**config.mk**
```make
export PLATFORM = ihp-sg13g2
export DESIGN_NAME = decode_stage
export DESIGN_NICKNAME = d
export VERILOG_FILES = /design/src/rtl/decode_stage_pkg.sv /design/src/rtl/instr_decoder.sv /design/src/rtl/decode_stage.sv
export SDC_FILE = /design/constraint.sdc
export NUM_CORES = 1
export LEC_CHECK = 0
export ABC_AREA = 1
export BUFFER_PORTS_ARGS = -buffer_cell sg13g2_buf_2
export CORE_ASPECT_RATIO = 2
export CORE_MARGIN = 24
export CORE_UTILIZATION = 55
export DETAILED_ROUTE_END_ITERATION = 12
export GPL_TIMING_DRIVEN = 0
export PLACE_DENSITY = 0.93
export SETUP_SLACK_MARGIN = 0.2
export SYNTH_ARGS = -nofsm -noshare
export SYNTH_HDL_FRONTEND = slang
export SYNTH_SLANG_ARGS = --single-unit
```
**constraint.sdc**
```tcl
create_clock -name clk -period 2.93 [get_ports clk]
set_clock_uncertainty 0.2 [all_clocks]
set_input_delay 0 -clock clk [delete_from_list [all_inputs] [get_ports clk]]
set_output_delay 0 -clock clk [all_outputs]
set_load 0.005 [all_outputs]
```
**src/rtl/decode_stage_pkg.sv**
```systemverilog
// Shared decode encodings for the RV32I(M) ID stage: opcodes, ALU/WB/data-mode
// codes and the control bundle carried in the ID/EX register.
package decode_stage_pkg;

    localparam logic [6:0] OP_LUI    = 7'b0110111;
    localparam logic [6:0] OP_AUIPC  = 7'b0010111;
    localparam logic [6:0] OP_JAL    = 7'b1101111;
    localparam logic [6:0] OP_JALR   = 7'b1100111;
    localparam logic [6:0] OP_BRANCH = 7'b1100011;
    localparam logic [6:0] OP_LOAD   = 7'b0000011;
    localparam logic [6:0] OP_STORE  = 7'b0100011;
    localparam logic [6:0] OP_IMM    = 7'b0010011;
    localparam logic [6:0] OP_OP     = 7'b0110011;

    localparam logic [6:0] FUNCT7_BASE = 7'h00;
    localparam logic [6:0] FUNCT7_ALT  = 7'h20;
    localparam logic [6:0] FUNCT7_M    = 7'h01;

    localparam logic [4:0] ALU_ADD    = 5'd0;
    localparam logic [4:0] ALU_SUB    = 5'd1;
    localparam logic [4:0] ALU_SLL    = 5'd2;
    localparam logic [4:0] ALU_SLT    = 5'd3;
    localparam logic [4:0] ALU_SLTU   = 5'd4;
    localparam logic [4:0] ALU_XOR    = 5'd5;
    localparam logic [4:0] ALU_SRL    = 5'd6;
    localparam logic [4:0] ALU_SRA    = 5'd7;
    localparam logic [4:0] ALU_OR     = 5'd8;
    localparam logic [4:0] ALU_AND    = 5'd9;
    localparam logic [4:0] ALU_LUI    = 5'd10;
    localparam logic [4:0] ALU_MUL    = 5'd16;
    localparam logic [4:0] ALU_MULH   = 5'd17;
    localparam logic [4:0] ALU_MULHSU = 5'd18;
    localparam logic [4:0] ALU_MULHU  = 5'd19;
    localparam logic [4:0] ALU_DIV    = 5'd20;
    localparam logic [4:0] ALU_DIVU   = 5'd21;
    localparam logic [4:0] ALU_REM    = 5'd22;
    localparam logic [4:0] ALU_REMU   = 5'd23;

    localparam logic [1:0] WB_SEL_ALU = 2'd0;
    localparam logic [1:0] WB_SEL_MEM = 2'd1;
    localparam logic [1:0] WB_SEL_PC4 = 2'd2;

    localparam logic [2:0] DM_B  = 3'd0;
    localparam logic [2:0] DM_H  = 3'd1;
    localparam logic [2:0] DM_W  = 3'd2;
    localparam logic [2:0] DM_BU = 3'd4;
    localparam logic [2:0] DM_HU = 3'd5;

    typedef struct packed {
        logic       rd_wr_en;
        logic       mem_wr_en;
        logic       a_sel;
        logic       b_sel;
        logic       br_en;
        logic       jump;
        logic       is_load;
        logic [2:0] br_funct3;
        logic [1:0] wb_sel;
        logic [2:0] data_mode;
        logic [4:0] alu_sel;
        logic [4:0] rd;
        logic [4:0] rs1;
        logic [4:0] rs2;
    } ctrl_t;

    // Base integer op selected by funct3 when no funct7 alternate applies.
    function automatic logic [4:0] alu_base(input logic [2:0] f3);
        case (f3)
            3'd0:    return ALU_ADD;
            3'd1:    return ALU_SLL;
            3'd2:    return ALU_SLT;
            3'd3:    return ALU_SLTU;
            3'd4:    return ALU_XOR;
            3'd5:    return ALU_SRL;
            3'd6:    return ALU_OR;
            default: return ALU_AND;
        endcase
    endfunction

    function automatic logic [4:0] alu_m(input logic [2:0] f3);
        return {2'b10, f3};
    endfunction

endpackage

```
**src/rtl/instr_decoder.sv**
```systemverilog
// Combinational RV32I(M) decoder: control bundle, operand usage and legality.
// Illegal words produce an all-zero bundle apart from the source indices.
module instr_decoder
    import decode_stage_pkg::*;
#(
    parameter bit EN_M = 1'b0
) (
    input  logic [31:0] instr,
    output ctrl_t       ctrl,
    output logic        uses_rs1,
    output logic        uses_rs2,
    output logic        is_div,
    output logic        illegal
);

    logic [6:0] op;
    logic [2:0] f3;
    logic [6:0] f7;
    logic       bad;
    logic       is_m;

    assign op = instr[6:0];
    assign f3 = instr[14:12];
    assign f7 = instr[31:25];

    always_comb begin
        ctrl     = '0;
        bad      = 1'b0;
        is_m     = 1'b0;
        uses_rs1 = !(op == OP_LUI || op == OP_AUIPC || op == OP_JAL);
        uses_rs2 = (op == OP_OP || op == OP_STORE || op == OP_BRANCH);
        case (op)
            OP_LUI: begin
                ctrl.rd_wr_en = 1'b1;
                ctrl.b_sel    = 1'b1;
                ctrl.alu_sel  = ALU_LUI;
            end
            OP_AUIPC: begin
                ctrl.rd_wr_en = 1'b1;
                ctrl.a_sel    = 1'b1;
                ctrl.b_sel    = 1'b1;
            end
            OP_JAL: begin
                ctrl.rd_wr_en = 1'b1;
                ctrl.jump     = 1'b1;
                ctrl.a_sel    = 1'b1;
                ctrl.b_sel    = 1'b1;
                ctrl.wb_sel   = WB_SEL_PC4;
            end
            OP_JALR: begin
                bad           = (f3 != 3'd0);
                ctrl.rd_wr_en = 1'b1;
                ctrl.jump     = 1'b1;
                ctrl.b_sel    = 1'b1;
                ctrl.wb_sel   = WB_SEL_PC4;
            end
            OP_BRANCH: begin
                bad            = (f3[2:1] == 2'b01);
                ctrl.br_en     = 1'b1;
                ctrl.a_sel     = 1'b1;
                ctrl.b_sel     = 1'b1;
                ctrl.br_funct3 = f3;
            end
            OP_LOAD: begin
                bad            = (f3 == 3'd3) || (f3[2:1] == 2'b11);
                ctrl.rd_wr_en  = 1'b1;
                ctrl.b_sel     = 1'b1;
                ctrl.wb_sel    = WB_SEL_MEM;
                ctrl.data_mode = f3;
                ctrl.is_load   = 1'b1;
            end
            OP_STORE: begin
                bad            = f3[2] || (f3[1:0] == 2'b11);
                ctrl.mem_wr_en = 1'b1;
                ctrl.b_sel     = 1'b1;
                ctrl.data_mode = f3;
            end
            OP_IMM: begin
                ctrl.rd_wr_en = 1'b1;
                ctrl.b_sel    = 1'b1;
                ctrl.alu_sel  = alu_base(f3);
                // Shift-immediates reuse funct7 as an opcode extension.
                if (f3 == 3'd1)
                    bad = (f7 != FUNCT7_BASE);
                else if (f3 == 3'd5) begin
                    if (f7 == FUNCT7_ALT)
                        ctrl.alu_sel = ALU_SRA;
                    else
                        bad = (f7 != FUNCT7_BASE);
                end
            end
            OP_OP: begin
                ctrl.rd_wr_en = 1'b1;
                if (f7 == FUNCT7_BASE)
                    ctrl.alu_sel = alu_base(f3);
                else if (f7 == FUNCT7_ALT && f3 == 3'd0)
                    ctrl.alu_sel = ALU_SUB;
                else if (f7 == FUNCT7_ALT && f3 == 3'd5)
                    ctrl.alu_sel = ALU_SRA;
                else if (EN_M && f7 == FUNCT7_M) begin
                    ctrl.alu_sel = alu_m(f3);
                    is_m         = 1'b1;
                end else
                    bad = 1'b1;
            end
            default: bad = 1'b1;
        endcase

        if (bad)
            ctrl = '0;
        ctrl.rd  = ctrl.rd_wr_en ? instr[11:7] : 5'd0;
        ctrl.rs1 = uses_rs1 ? instr[19:15] : 5'd0;
        ctrl.rs2 = uses_rs2 ? instr[24:20] : 5'd0;
    end

    assign illegal = bad;
    assign is_div  = is_m && f3[2];

endmodule

```
**src/rtl/decode_stage.sv**
```systemverilog
// Registered ID stage: valid/ready issue into the ID/EX register with
// load-use bubbles, multi-cycle divide stall and EX-driven flush.
module decode_stage
    import decode_stage_pkg::*;
#(
    parameter bit EN_M    = 1'b0,
    parameter int DIV_LAT = 32
) (
    input  logic        clk,
    input  logic        rst_n,
    input  logic        if_vld,
    input  logic [31:0] if_instr,
    output logic        id_rdy,
    input  logic        flush,
    input  logic        ex_rdy,
    output logic        ex_vld,
    output logic        ex_illegal,
    output logic        ex_rd_wr_en,
    output logic        ex_mem_wr_en,
    output logic        ex_a_sel,
    output logic        ex_b_sel,
    output logic        ex_br_en,
    output logic        ex_jump,
    output logic [2:0]  ex_br_funct3,
    output logic [1:0]  ex_wb_sel,
    output logic [2:0]  ex_data_mode,
    output logic [4:0]  ex_alu_sel,
    output logic [4:0]  ex_rd,
    output logic [4:0]  ex_rs1,
    output logic [4:0]  ex_rs2,
    output logic        ex_is_load
);

    localparam logic [5:0] DIV_LAT_M1 = 6'(DIV_LAT - 1);

    ctrl_t      dec;
    ctrl_t      ex_q;
    logic       ex_vld_q;
    logic       ex_illegal_q;
    logic       uses_rs1;
    logic       uses_rs2;
    logic       is_div;
    logic       dec_illegal;
    logic [5:0] div_cnt;
    logic       ex_adv;
    logic       haz;
    logic       div_busy;
    logic       issue;

    instr_decoder #(.EN_M(EN_M)) u_dec (
        .instr    (if_instr),
        .ctrl     (dec),
        .uses_rs1 (uses_rs1),
        .uses_rs2 (uses_rs2),
        .is_div   (is_div),
        .illegal  (dec_illegal)
    );

    assign ex_adv   = ~ex_vld_q | ex_rdy;
    assign haz      = ex_vld_q & ex_q.is_load & (ex_q.rd != 5'd0) &
                      ((uses_rs1 & (if_instr[19:15] == ex_q.rd)) |
                       (uses_rs2 & (if_instr[24:20] == ex_q.rd)));
    assign div_busy = (div_cnt != 6'd0);
    // A flush always drains fetch so the wrong-path word is dropped.
    assign id_rdy   = flush | (ex_adv & ~haz & ~div_busy);
    assign issue    = if_vld & id_rdy & ~flush;

    always_ff @(posedge clk or negedge rst_n) begin
        if (!rst_n) begin
            ex_vld_q     <= 1'b0;
            ex_illegal_q <= 1'b0;
            ex_q         <= '0;
            div_cnt      <= 6'd0;
        end else begin
            if (flush)
                ex_vld_q <= 1'b0;
            else if (issue) begin
                ex_vld_q     <= 1'b1;
                ex_illegal_q <= dec_illegal;
                ex_q         <= dec;
            end else if (ex_adv)
                ex_vld_q <= 1'b0;

            // The divider keeps running across flushes; only reset clears it.
            if (issue && is_div)
                div_cnt <= DIV_LAT_M1;
            else if (div_busy)
                div_cnt <= div_cnt - 6'd1;
        end
    end

    assign ex_vld       = ex_vld_q;
    assign ex_illegal   = ex_illegal_q;
    assign ex_rd_wr_en  = ex_q.rd_wr_en;
    assign ex_mem_wr_en = ex_q.mem_wr_en;
    assign ex_a_sel     = ex_q.a_sel;
    assign ex_b_sel     = ex_q.b_sel;
    assign ex_br_en     = ex_q.br_en;
    assign ex_jump      = ex_q.jump;
    assign ex_br_funct3 = ex_q.br_funct3;
    assign ex_wb_sel    = ex_q.wb_sel;
    assign ex_data_mode = ex_q.data_mode;
    assign ex_alu_sel   = ex_q.alu_sel;
    assign ex_rd        = ex_q.rd;
    assign ex_rs1       = ex_q.rs1;
    assign ex_rs2       = ex_q.rs2;
    assign ex_is_load   = ex_q.is_load;

endmodule

```
==> flow_metrics.py, run 1 <==
metrics = {
    "outcome": {
        "status": "complete, no violations",
    },
    "routing": {
        "drc": 0,
        "dr.pass1.iters": 4,
        "drtIter0Drc": 203,
        "totalWireLength_um": 11600,
        "vias_per_cell": 5.61,
        "wl_per_cell_um": 25.2,
        "num_vias": 2587,
        "ant_nets": 0,
    },
    "power_and_ir_drop": {
        "powerDensity_nw_per_um2": 190,
        "ir_drop_mv": 2.48,
        "p_leak_nw": 173,
        "p_total_mw": 1.12,
    },
    "yosys": {
        "synthFlopType": "dfrbpq_1",
        "muxShareOfSynthArea": 0,
        "netlist_area_sq_um": 4490,
        "synth_compound_area_frac": 0.0323,
        "synth_xor_area_frac": 0.0388,
        "ys_warn_count": 1,
        "ys_seq_area_frac": 0.436,
        "syn_area_per_cell_sq_um": 13.4,
        "yosysUniqueCellTypes": 27,
        "synthesis.nets": 372,
        "synth-simple-area-share": 0.415,
        "synth-seq-cells": 40,
        "synth_comb_area_leader": "simple AND/OR/NAND/NOR gates",
        "synth_cells": 335,
    },
    "die": {
        "initial_utilization": 0.564,
        "dieArea_sq_um": 19700,
        "rows": 33,
        "fp.coreArea_sq_um": 7960,
        "dieWidth_um": 112,
        "die_y_um": 176,
        "ios": 75,
        "taps": 0,
    },
    "setup_path": {
        "cpMaxStageDelayCell": "dlygate4sd3_1",
        "cpMostUsedCell": "dlygate4sd3_1",
        "critPathKind": "input port to flop",
        "critPathMaxStageDelay_ns": 0.43,
        "cp.arrival_ns": 2.22,
        "crit_chain": "dlygate4sd3_1 -> buf_2 -> inv_4 -> nor3_2 -> dlygate4sd3_1 -> nand2b_2 -> nand2_2 -> nor2_2 -> nor2b_2 -> nor2b_2 -> nor3_2 -> nand2_1 -> dlygate4sd3_1 -> nand2_1",
        "endpoint_kind": "flop",
        "critPathLaunchType": "input port",
        "crit_buf_inv": 5,
        "cp_max_fo": 7,
        "cp.required_ns": 2.83,
        "path_delay_family": "buffers and inverters",
    },
    "job": {
        "max_cap_viol_count": 0,
    },
    "cts": {
        "cts_setup_buffers": 0,
        "clk_latency_ns": 0.22,
        "cts_resized": 0,
        "cts.sinks": 40,
        "cts-root-buf": "buf_4",
        "cts_tree": "built",
        "clock_path_buffers": 2,
        "cts_hold_buffers": 31,
        "htreeDepth": 3,
        "path_clk_slew_ns": 0.04,
        "numCtsBuffers": 9,
    },
    "timing": {
        "fin_ws_ns": 0.616,
        "tightestPinTransition_ns": 0.484,
        "rsz0062_at_grt": "false",
        "period_share": 0.790,
        "hold_viol_final": 0,
        "drv_fanout": 0,
        "slew_headroom": 0.807,
        "fmax_ghz": 0.432,
        "hold-worst-slack_ns": 0.0289,
        "drv_slew": 0,
        "fin_tns_setup_ns": 0,
        "layout_min_cycle_time_ns": 2.31,
        "setup_viol": 0,
    },
    "cells_and_area": {
        "layout-drive-gt1-share": 0.273,
        "diodes": 0,
        "postLayoutCoreUtil": 0.739,
        "stdcell_count": 461,
        "syn2layout_area_growth_pct": 31.0,
        "final_cell_area_sq_um": 5890,
        "final_nets": 500,
    },
    "grt": {
        "grt_pass1_wl_um": 17800,
        "grt_remaining_overflow": 0,
        "grt.total_usage": 0.0853,
        "antenna_found_initial": 0,
        "grt_pass1_vias": 2533,
        "grt_start_max_net_pins": 9,
    },
    "placed_design": {
        "hpwl_um": 8690,
        "dp_slack_ns": 1.03,
        "gp_congestion": 0.550,
        "placed_area_sq_um": 5250,
        "place_inst": 421,
        "portBuffers": 73,
    },
    "min_path": {
        "hold_class": "input port to flop",
    },
}
[worst reg2reg max path: cells and delay by family, from the launching register on]
family	cells	stage delay [ns]
buffers and inverters	3	0.54
AND/OR/NAND/NOR	9	0.93
flip-flops	1	0.20
[path summary, 6_finish.rpt]
check	to	startpoint	slack [ns]	cells after the start
min in group asynchronous	ex_rs1[1]$_DFFE_PN0P_	rst_n	0.33	3
setup reg to reg	ex_a_sel$_DFFE_PN0P_	div_cnt[0]$_DFFE_PN0P_	0.93	12
setup / recovery	ex_a_sel$_DFFE_PN0P_	if_instr[2]	0.62	14
hold / removal	ex_alu_sel[0]$_DFFE_PN0P_	if_instr[29]	0.03	8
hold reg to reg	ex_data_mode[1]$_DFFE_PN0P_	ex_data_mode[1]$_DFFE_PN0P_	0.09	2
max in group asynchronous	ex_br_funct3[2]$_DFFE_PN0P_	rst_n	1.89	4
[cells by family (layout without fill, tap and decap cells)]
kind of cell | count (synthesis) | count (layout)
flip-flops | 40 | 40
other | 1 | 1
AND/OR/NAND/NOR | 226 | 226
buffers and inverters | 40 | 166
AO/OA/AOI/OAI | 16 | 16
XOR/XNOR | 12 | 12
[cells in the mapped netlist, types with 6 or more instances]
cell type,count,area share
nand2_1,122,0.20
dfrbpq_1,40,0.44
nor2_1,27,0.044
inv_1,24,0.029
nand2_2,19,0.046
nor2b_1,14,0.028
nand3_1,12,0.024
nor3_1,11,0.022
a21oi_1,9,0.018
o21ai_1,7,0.014
xor2_1,7,0.023
nor2_2,6,0.015
[layer usage]
layer	GRT usage	wire, um
Metal2	0.258	6930
Metal3	0.100	3970
Metal4	0.00290	736
Metal5	0	0
[where the power goes]
part / total (mW) / switching, mW / internal (mW)
sequential: 0.763 / 0.00642 / 0.756
clock: 0.225 / 0.112 / 0.112
combinational: 0.134 / 0.0644 / 0.0695
[layout make-up]
| class | instances | area [sq um] |
|---|---|---|
| Inverter | 28 | 167 |
| Fill cell | 369 | 2080 |
| Multi-Input combinational cell | 254 | 2180 |
| Buffer | 12 | 178 |
| Tie cell | 1 | 7.26 |
| Timing Repair Buffer | 117 | 1260 |
| Clock buffer | 9 | 131 |
| Sequential cell | 40 | 1960 |
[registers in the layout (all words and copies together) (netlist names), 3 cells and up]
name / cells
div_cnt: 6
ex_rd: 5
ex_rs1: 5
ex_rs2: 5
ex_alu_sel: 4
ex_br_funct3: 3
ex_data_mode: 3
[cells in the final DEF, fill, tap and decap left out, drive strengths merged]
cell	netlist	final
a21oi	9	9
buf	12	107
dfrbpq	40	40
dlygate4sd3	0	31
inv	28	28
nand2	141	141
nand2b	7	7
nand3	12	12
nand4	2	2
nor2	33	33
nor2b	16	16
nor3	13	13
nor4	1	1
o21ai	7	7
or2	1	1
tielo	1	1
xnor2	5	5
xor2	7	7
No activity file was read; power rests on OpenSTA's default activity.
==> run 2, diff against run 1 <==
--- a/config.mk
+++ b/config.mk
@@ -9,10 +9,10 @@
 export BUFFER_PORTS_ARGS = -buffer_cell sg13g2_buf_2
 export CORE_ASPECT_RATIO = 2
 export CORE_MARGIN = 24
-export CORE_UTILIZATION = 55
+export CORE_UTILIZATION = 54
 export DETAILED_ROUTE_END_ITERATION = 12
 export GPL_TIMING_DRIVEN = 0
-export PLACE_DENSITY = 0.93
+export PLACE_DENSITY = 0.92
 export SETUP_SLACK_MARGIN = 0.2
 export SYNTH_ARGS = -nofsm -noshare
 export SYNTH_HDL_FRONTEND = slang
==> constraint.sdc (replaced) <==
create_clock -name clk -period 2.3 [get_ports clk]
set_clock_uncertainty 0.2 [all_clocks]
set_input_delay 0 -clock clk [delete_from_list [all_inputs] [get_ports clk]]
set_output_delay 0 -clock clk [all_outputs]
set_load 0.005 [all_outputs]
==> run 2 against run 1 <==
Compared with the run above:
- clock-buffer cell count unchanged
- sequential cell count unchanged
- hold slack worse by 0.0033 ns
- register-to-register slack worse by 0.55 ns
- final cell count up 1.7%
- setup slack worse by 0.37 ns
- design area up 2.5%
==> flow_metrics.py, run 2 (synthesized netlist as in run 1, its figures left out) <==
metrics = {
    "outcome": {
        "status": "complete, no violations",
    },
    "placed_design": {
        "gp_congestion": 0.577,
        "dp_slack_ns": 0.413,
        "hpwl_um": 8790,
        "portBuffers": 73,
        "placed_area_sq_um": 5250,
    },
    "cts": {
        "htreeDepth": 3,
        "clk_latency_ns": 0.22,
        "cts.sinks": 40,
        "cts-root-buf": "buf_4",
        "cts_tree": "built",
        "clock_path_buffers": 2,
        "numCtsBuffers": 9,
        "path_clk_slew_ns": 0.04,
    },
    "cells_and_area": {
        "diodes": 0,
        "final_cell_area_sq_um": 6040,
        "layout-drive-gt1-share": 0.286,
        "final_common_cell": "nand2_1",
        "largest_reg_flops": 6,
        "postLayoutCoreUtil": 0.752,
        "nFillCells": 324,
        "syn2layout_area_growth_pct": 34.3,
        "final_cell_mix": "121 x nand2_1, 75 x buf_2, 40 x dfrbpq_1",
        "top_register": "div_cnt",
        "final_nets": 508,
    },
    "timing": {
        "fin_ws_ns": 0.248,
        "hold_viol_final": 0,
        "setup_viol": 0,
        "slew_headroom": 0.826,
        "fin_tns_setup_ns": 0,
        "drv_slew": 0,
        "fmax_ghz": 0.487,
        "rsz0062_at_grt": "true",
        "drv_fanout": 0,
        "tightestPinTransition_ns": 0.435,
        "period_share": 0.892,
        "layout_min_cycle_time_ns": 2.05,
    },
    "die": {
        "die_y_um": 177,
        "initial_utilization": 0.560,
        "fp.coreArea_sq_um": 8020,
        "dieArea_sq_um": 19900,
        "taps": 0,
        "rows": 33,
        "dieWidth_um": 113,
        "ios": 75,
    },
    "setup_path": {
        "cpMaxStageDelayCell": "dlygate4sd3_1",
        "cp_max_fo": 8,
        "endpoint_kind": "flop",
        "critPathLaunchType": "input port",
        "cpMostUsedCell": "nor2b_2",
        "cp.required_ns": 2.20,
        "critPathKind": "input port to flop",
        "cp.arrival_ns": 1.96,
        "crit_chain": "dlygate4sd3_1 -> buf_2 -> inv_4 -> nand2_1 -> nor2_2 -> inv_2 -> nor2b_2 -> nand3_1 -> nor2b_2 -> nor2b_2 -> nor2_1 -> nand2b_1 -> buf_4 -> buf_2 -> buf_4 -> o21ai_1 -> dlygate4sd3_1",
        "critPathMaxStageDelay_ns": 0.38,
    },
    "routing": {
        "dr.pass1.iters": 4,
        "totalWireLength_um": 11600,
        "drtIter0Drc": 178,
        "num_vias": 2635,
        "wl_per_cell_um": 24.7,
        "vias_per_cell": 5.62,
        "ant_nets": 0,
        "drc": 0,
    },
    "grt": {
        "grt_pass1_vias": 2445,
        "grt_start_max_net_pins": 9,
        "antenna_found_initial": 0,
        "grt_remaining_overflow": 0,
        "grt_pass1_wl_um": 17300,
        "grt.total_usage": 0.0819,
    },
    "power_and_ir_drop": {
        "ir_drop_mv": 2.77,
        "powerDensity_nw_per_um2": 237,
        "p_leak_nw": 178,
    },
    "min_path": {
        "hold_class": "input port to flop",
    },
    "job": {
        "max_cap_viol_count": 0,
    },
}
## run 2: path summary, 6_finish.rpt
check                                             from                     endpoint  slack [ns]  cells past startpoint
setup reg to reg                div_cnt[0]$_DFFE_PN0P_           ex_vld$_DFFE_PN0P_        0.38                     15
max in group asynchronous                        rst_n  ex_data_mode[1]$_DFFE_PN0P_        1.00                      5
min in group asynchronous                        rst_n         ex_rd[0]$_DFFE_PN0P_        0.37                      3
setup / recovery                           if_instr[2]           ex_vld$_DFFE_PN0P_        0.25                     17
hold reg to reg            ex_data_mode[1]$_DFFE_PN0P_  ex_data_mode[1]$_DFFE_PN0P_        0.09                      2
hold / removal                             if_instr[4]       ex_is_load$_DFFE_PN0P_        0.03                      7
## run 2: stage by stage
step,hold slack [ns],power (mW),cells
after floorplan,-0.134,1.04,335
after global placement,-0.0377,1.11,408
after detailed placement,-0.0321,1.12,421
after CTS,0.00499,1.43,466
after global routing,0.0310,1.48,469
final,0.0255,1.43,469
## run 2: layout make-up
class | count | area [sq um] | area share
multi-input cells | 254 | 2200 | 0.365
flip-flops and latches | 40 | 1960 | 0.325
repair buffers | 125 | 1390 | 0.230
plain buffers | 12 | 178 | 0.0295
inverters | 28 | 171 | 0.0283
clock buffers | 9 | 131 | 0.0216
tie cells | 1 | 7.26 | 0.00120
## run 2: report_power, final
group	total, mW	internal (mW)	switching, mW
clock	0.287	0.143	0.144
sequential	0.971	0.963	0.00762
combinational	0.176	0.0921	0.0834
total	1.43	1.20	0.235
## run 2: worst max-delay path: cells and delay by family
kind | cells | cell delay (ns)
AOI/OAI and AO/OA | 1 | 0.04
and+or+nand+nor | 8 | 0.69
buffers and inverters | 8 | 1.24
## run 2: repair_timing
action,CTS,global route
setup endpoints to repair,0,7
resized for setup,0,8
endpoints found under the hold margin,36,0
setup buffers,0,3
hold buffers,36,0
## run 2: metal layers
layer	part of all wire	GRT usage	up-vias	wire length [um]
Metal1	-	-	1325	-
Metal3	0.34	0.0963	127	3990
Metal2	0.58	0.247	1183	6720
Metal5	0	0	-	0
Metal4	0.075	0.00263	0	864
==> run 3, diff against run 2 <==
--- a/config.mk
+++ b/config.mk
@@ -6,13 +6,13 @@
 export NUM_CORES = 1
 export LEC_CHECK = 0
 export ABC_AREA = 1
-export BUFFER_PORTS_ARGS = -buffer_cell sg13g2_buf_2
 export CORE_ASPECT_RATIO = 2
 export CORE_MARGIN = 24
-export CORE_UTILIZATION = 54
+export CORE_UTILIZATION = 55
 export DETAILED_ROUTE_END_ITERATION = 12
+export DONT_BUFFER_PORTS = 1
 export GPL_TIMING_DRIVEN = 0
-export PLACE_DENSITY = 0.92
+export PLACE_DENSITY = 0.83
 export SETUP_SLACK_MARGIN = 0.2
 export SYNTH_ARGS = -nofsm -noshare
 export SYNTH_HDL_FRONTEND = slang
==> run 3 against run 2 <==
Compared with the run above:
- hold slack is essentially flat
- non-clock buffer count fell by 58
- wire length fell by 5.3%
- global-route usage down 0.29 points
- first-iteration DRC count up 25%
- clock power increased by 3%
- sequential share of layout area grew 2.5 points
- sequential power grew 0.4%
- power fell by 1.3%
- combinational power down 19%
- critical path type is now flop to flop
- critical endpoint unchanged
- largest cell class unchanged
==> flow_metrics.py, run 3 (synthesized netlist as in run 1, its figures left out) <==
metrics = {
    "routing": {
        "num_vias": 2434,
        "wl_per_cell_um": 26.7,
        "vias_per_cell": 5.92,
        "dr.pass1.iters": 4,
        "totalWireLength_um": 11000,
        "drc": 0,
        "ant_nets": 0,
        "drtIter0Drc": 222,
    },
    "cts": {
        "cts-root-buf": "buf_4",
        "path_clk_slew_ns": 0.04,
        "clock_path_buffers": 2,
        "numCtsBuffers": 9,
        "htreeDepth": 3,
        "clk_latency_ns": 0.23,
        "cts_tree": "built",
        "cts.sinks": 40,
    },
    "job": {
        "max_cap_viol_count": 0,
    },
    "power_and_ir_drop": {
        "net-switching-power_mw": 0.233,
        "powerDensity_nw_per_um2": 252,
        "clkPwrFrac": 0.210,
        "ir_drop_mv": 1.62,
        "intPower_mw": 1.18,
        "p_comb_frac": 0.101,
        "seqPwrFrac": 0.689,
        "p_leak_nw": 187,
        "sw_frac_of_total": 0.165,
    },
    "timing": {
        "period_share": 0.900,
        "fin_tns_setup_ns": 0,
        "drv_slew": 0,
        "drv_fanout": 0,
        "setup_viol": 0,
        "hold_viol_final": 0,
        "fmax_ghz": 0.483,
        "rsz0062_at_grt": "false",
        "layout_min_cycle_time_ns": 2.07,
        "tightestPinTransition_ns": 0.459,
        "slew_headroom": 0.817,
    },
    "grt": {
        "grt_pass1_wl_um": 16500,
        "grt_remaining_overflow": 0,
        "grt_pass1_vias": 2358,
        "grt.total_usage": 0.0789,
        "antenna_found_initial": 0,
        "grt_start_max_net_pins": 41,
    },
    "setup_path": {
        "cp.arrival_ns": 1.98,
        "cp_max_fo": 8,
        "crit_chain": "xor2_1 -> nor2_1 -> nand4_1 -> nor2_2 -> nor2b_2 -> nor2b_2 -> nor2_1 -> nand2b_1 -> buf_4 -> buf_2 -> buf_2 -> o21ai_1 -> dlygate4sd3_1",
        "cp.required_ns": 2.21,
        "cpMaxStageDelayCell": "dlygate4sd3_1",
        "critPathLaunchType": "flop",
        "endpoint_kind": "flop",
        "critPathMaxStageDelay_ns": 0.38,
        "critPathKind": "flop to flop",
    },
    "die": {
        "rows": 33,
        "taps": 0,
        "dieWidth_um": 112,
        "dieArea_sq_um": 19700,
        "initial_utilization": 0.564,
        "fp.coreArea_sq_um": 7960,
        "ios": 75,
        "die_y_um": 176,
    },
    "cells_and_area": {
        "layout-drive-gt1-share": 0.146,
        "top_register": "div_cnt",
        "largest_reg_flops": 6,
        "final_cell_area_sq_um": 5610,
        "stdcell_count": 411,
        "syn2layout_area_growth_pct": 24.9,
        "nFillCells": 381,
        "diodes": 0,
        "final_cell_mix": "122 x nand2_1, 52 x dlygate4sd3_1, 39 x dfrbpq_1",
        "final_common_cell": "nand2_1",
        "final_nets": 450,
    },
    "placed_design": {
        "portBuffers": 0,
        "place_inst": 342,
        "hpwl_um": 7990,
        "placed_area_sq_um": 4550,
        "gp_congestion": 0.600,
    },
    "min_path": {
        "hold_class": "input port to flop",
    },
    "outcome": {
        "status": "complete, no violations",
    },
}
## run 3: power by group through the flow
| stage | Combinational [mW] | Clock, mW | Sequential (mW) |
|---|---|---|---|
| detailed placement | 0.0794 | 0 | 0.987 |
| global placement | 0.0736 | 0 | 0.986 |
| finish | 0.143 | 0.297 | 0.975 |
| floorplan | 0.0631 | 0 | 0.981 |
| global route | 0.155 | 0.325 | 0.976 |
| CTS | 0.134 | 0.299 | 0.976 |
## run 3: critical path: cells and delay by family (launching register included)
kind / cells / cell delay (ns)
AOI/OAI and AO/OA: 1 / 0.06
xor gates and xnor gates: 1 / 0.13
buffers and inverters: 4 / 0.69
DFF: 1 / 0.24
and+or+nand+nor: 7 / 0.63
## run 3: area by class of cell
cell class	count	area, sq um	area share
Clock buffer	9	131	0.0233
Sequential cell	40	1960	0.349
Buffer	12	178	0.0317
Inverter	28	171	0.0304
Tie cell	1	7.26	0.00129
Multi-Input combinational cell	254	2190	0.390
Timing Repair Buffer	67	976	0.174
## run 3: what timing repair did
item / CTS / global route
hold buffers: 52 / 0
setup endpoints to repair: 0 / 6
endpoints found under the hold margin: 73 / 0
setup buffers: 0 / 1
resized for setup: 0 / 6
## run 3: path summary, 6_finish.rpt
| path | depth (start not counted) | from | end | slack (ns) |
|---|---|---|---|---|
| worst min register to register | 1 | div_cnt[2]$_DFFE_PN0P_ | div_cnt[2]$_DFFE_PN0P_ | 0.09 |
| worst max register to register | 13 | ex_rd[1]$_DFFE_PN0P_ | ex_vld$_DFFE_PN0P_ | 0.23 |
| max in group asynchronous | 4 | rst_n | ex_is_load$_DFFE_PN0P_ | 1.18 |
| worst max-delay path | 13 | ex_rd[1]$_DFFE_PN0P_ | ex_vld$_DFFE_PN0P_ | 0.23 |
| min in group asynchronous | 2 | rst_n | ex_rs1[2]$_DFFE_PN0P_ | 0.19 |
| worst min-delay path | 8 | if_instr[14] | ex_b_sel$_DFFE_PN0P_ | 0.03 |
## run 3: metal layers
layer	global-route usage	routed length (um)
Metal2	0.233	6290
Metal3	0.0975	4040
Metal4	0.00193	627
Metal5	0	0
## run 3: through the flow
step | total power, mW | util | hold WS [ns] | worst slack (ns)
6_report | 1.41 | 0.705 | 0.0253 | 0.231
4_1_cts | 1.41 | 0.694 | 0.0111 | 0.262
5_1_grt | 1.46 | 0.705 | 0.0288 | 0.130
3_3_place_gp | 1.06 | 0.564 | -0.108 | 0.685
2_1_floorplan | 1.04 | - | -0.134 | 0.869
3_5_place_dp | 1.07 | 0.571 | -0.106 | 0.401
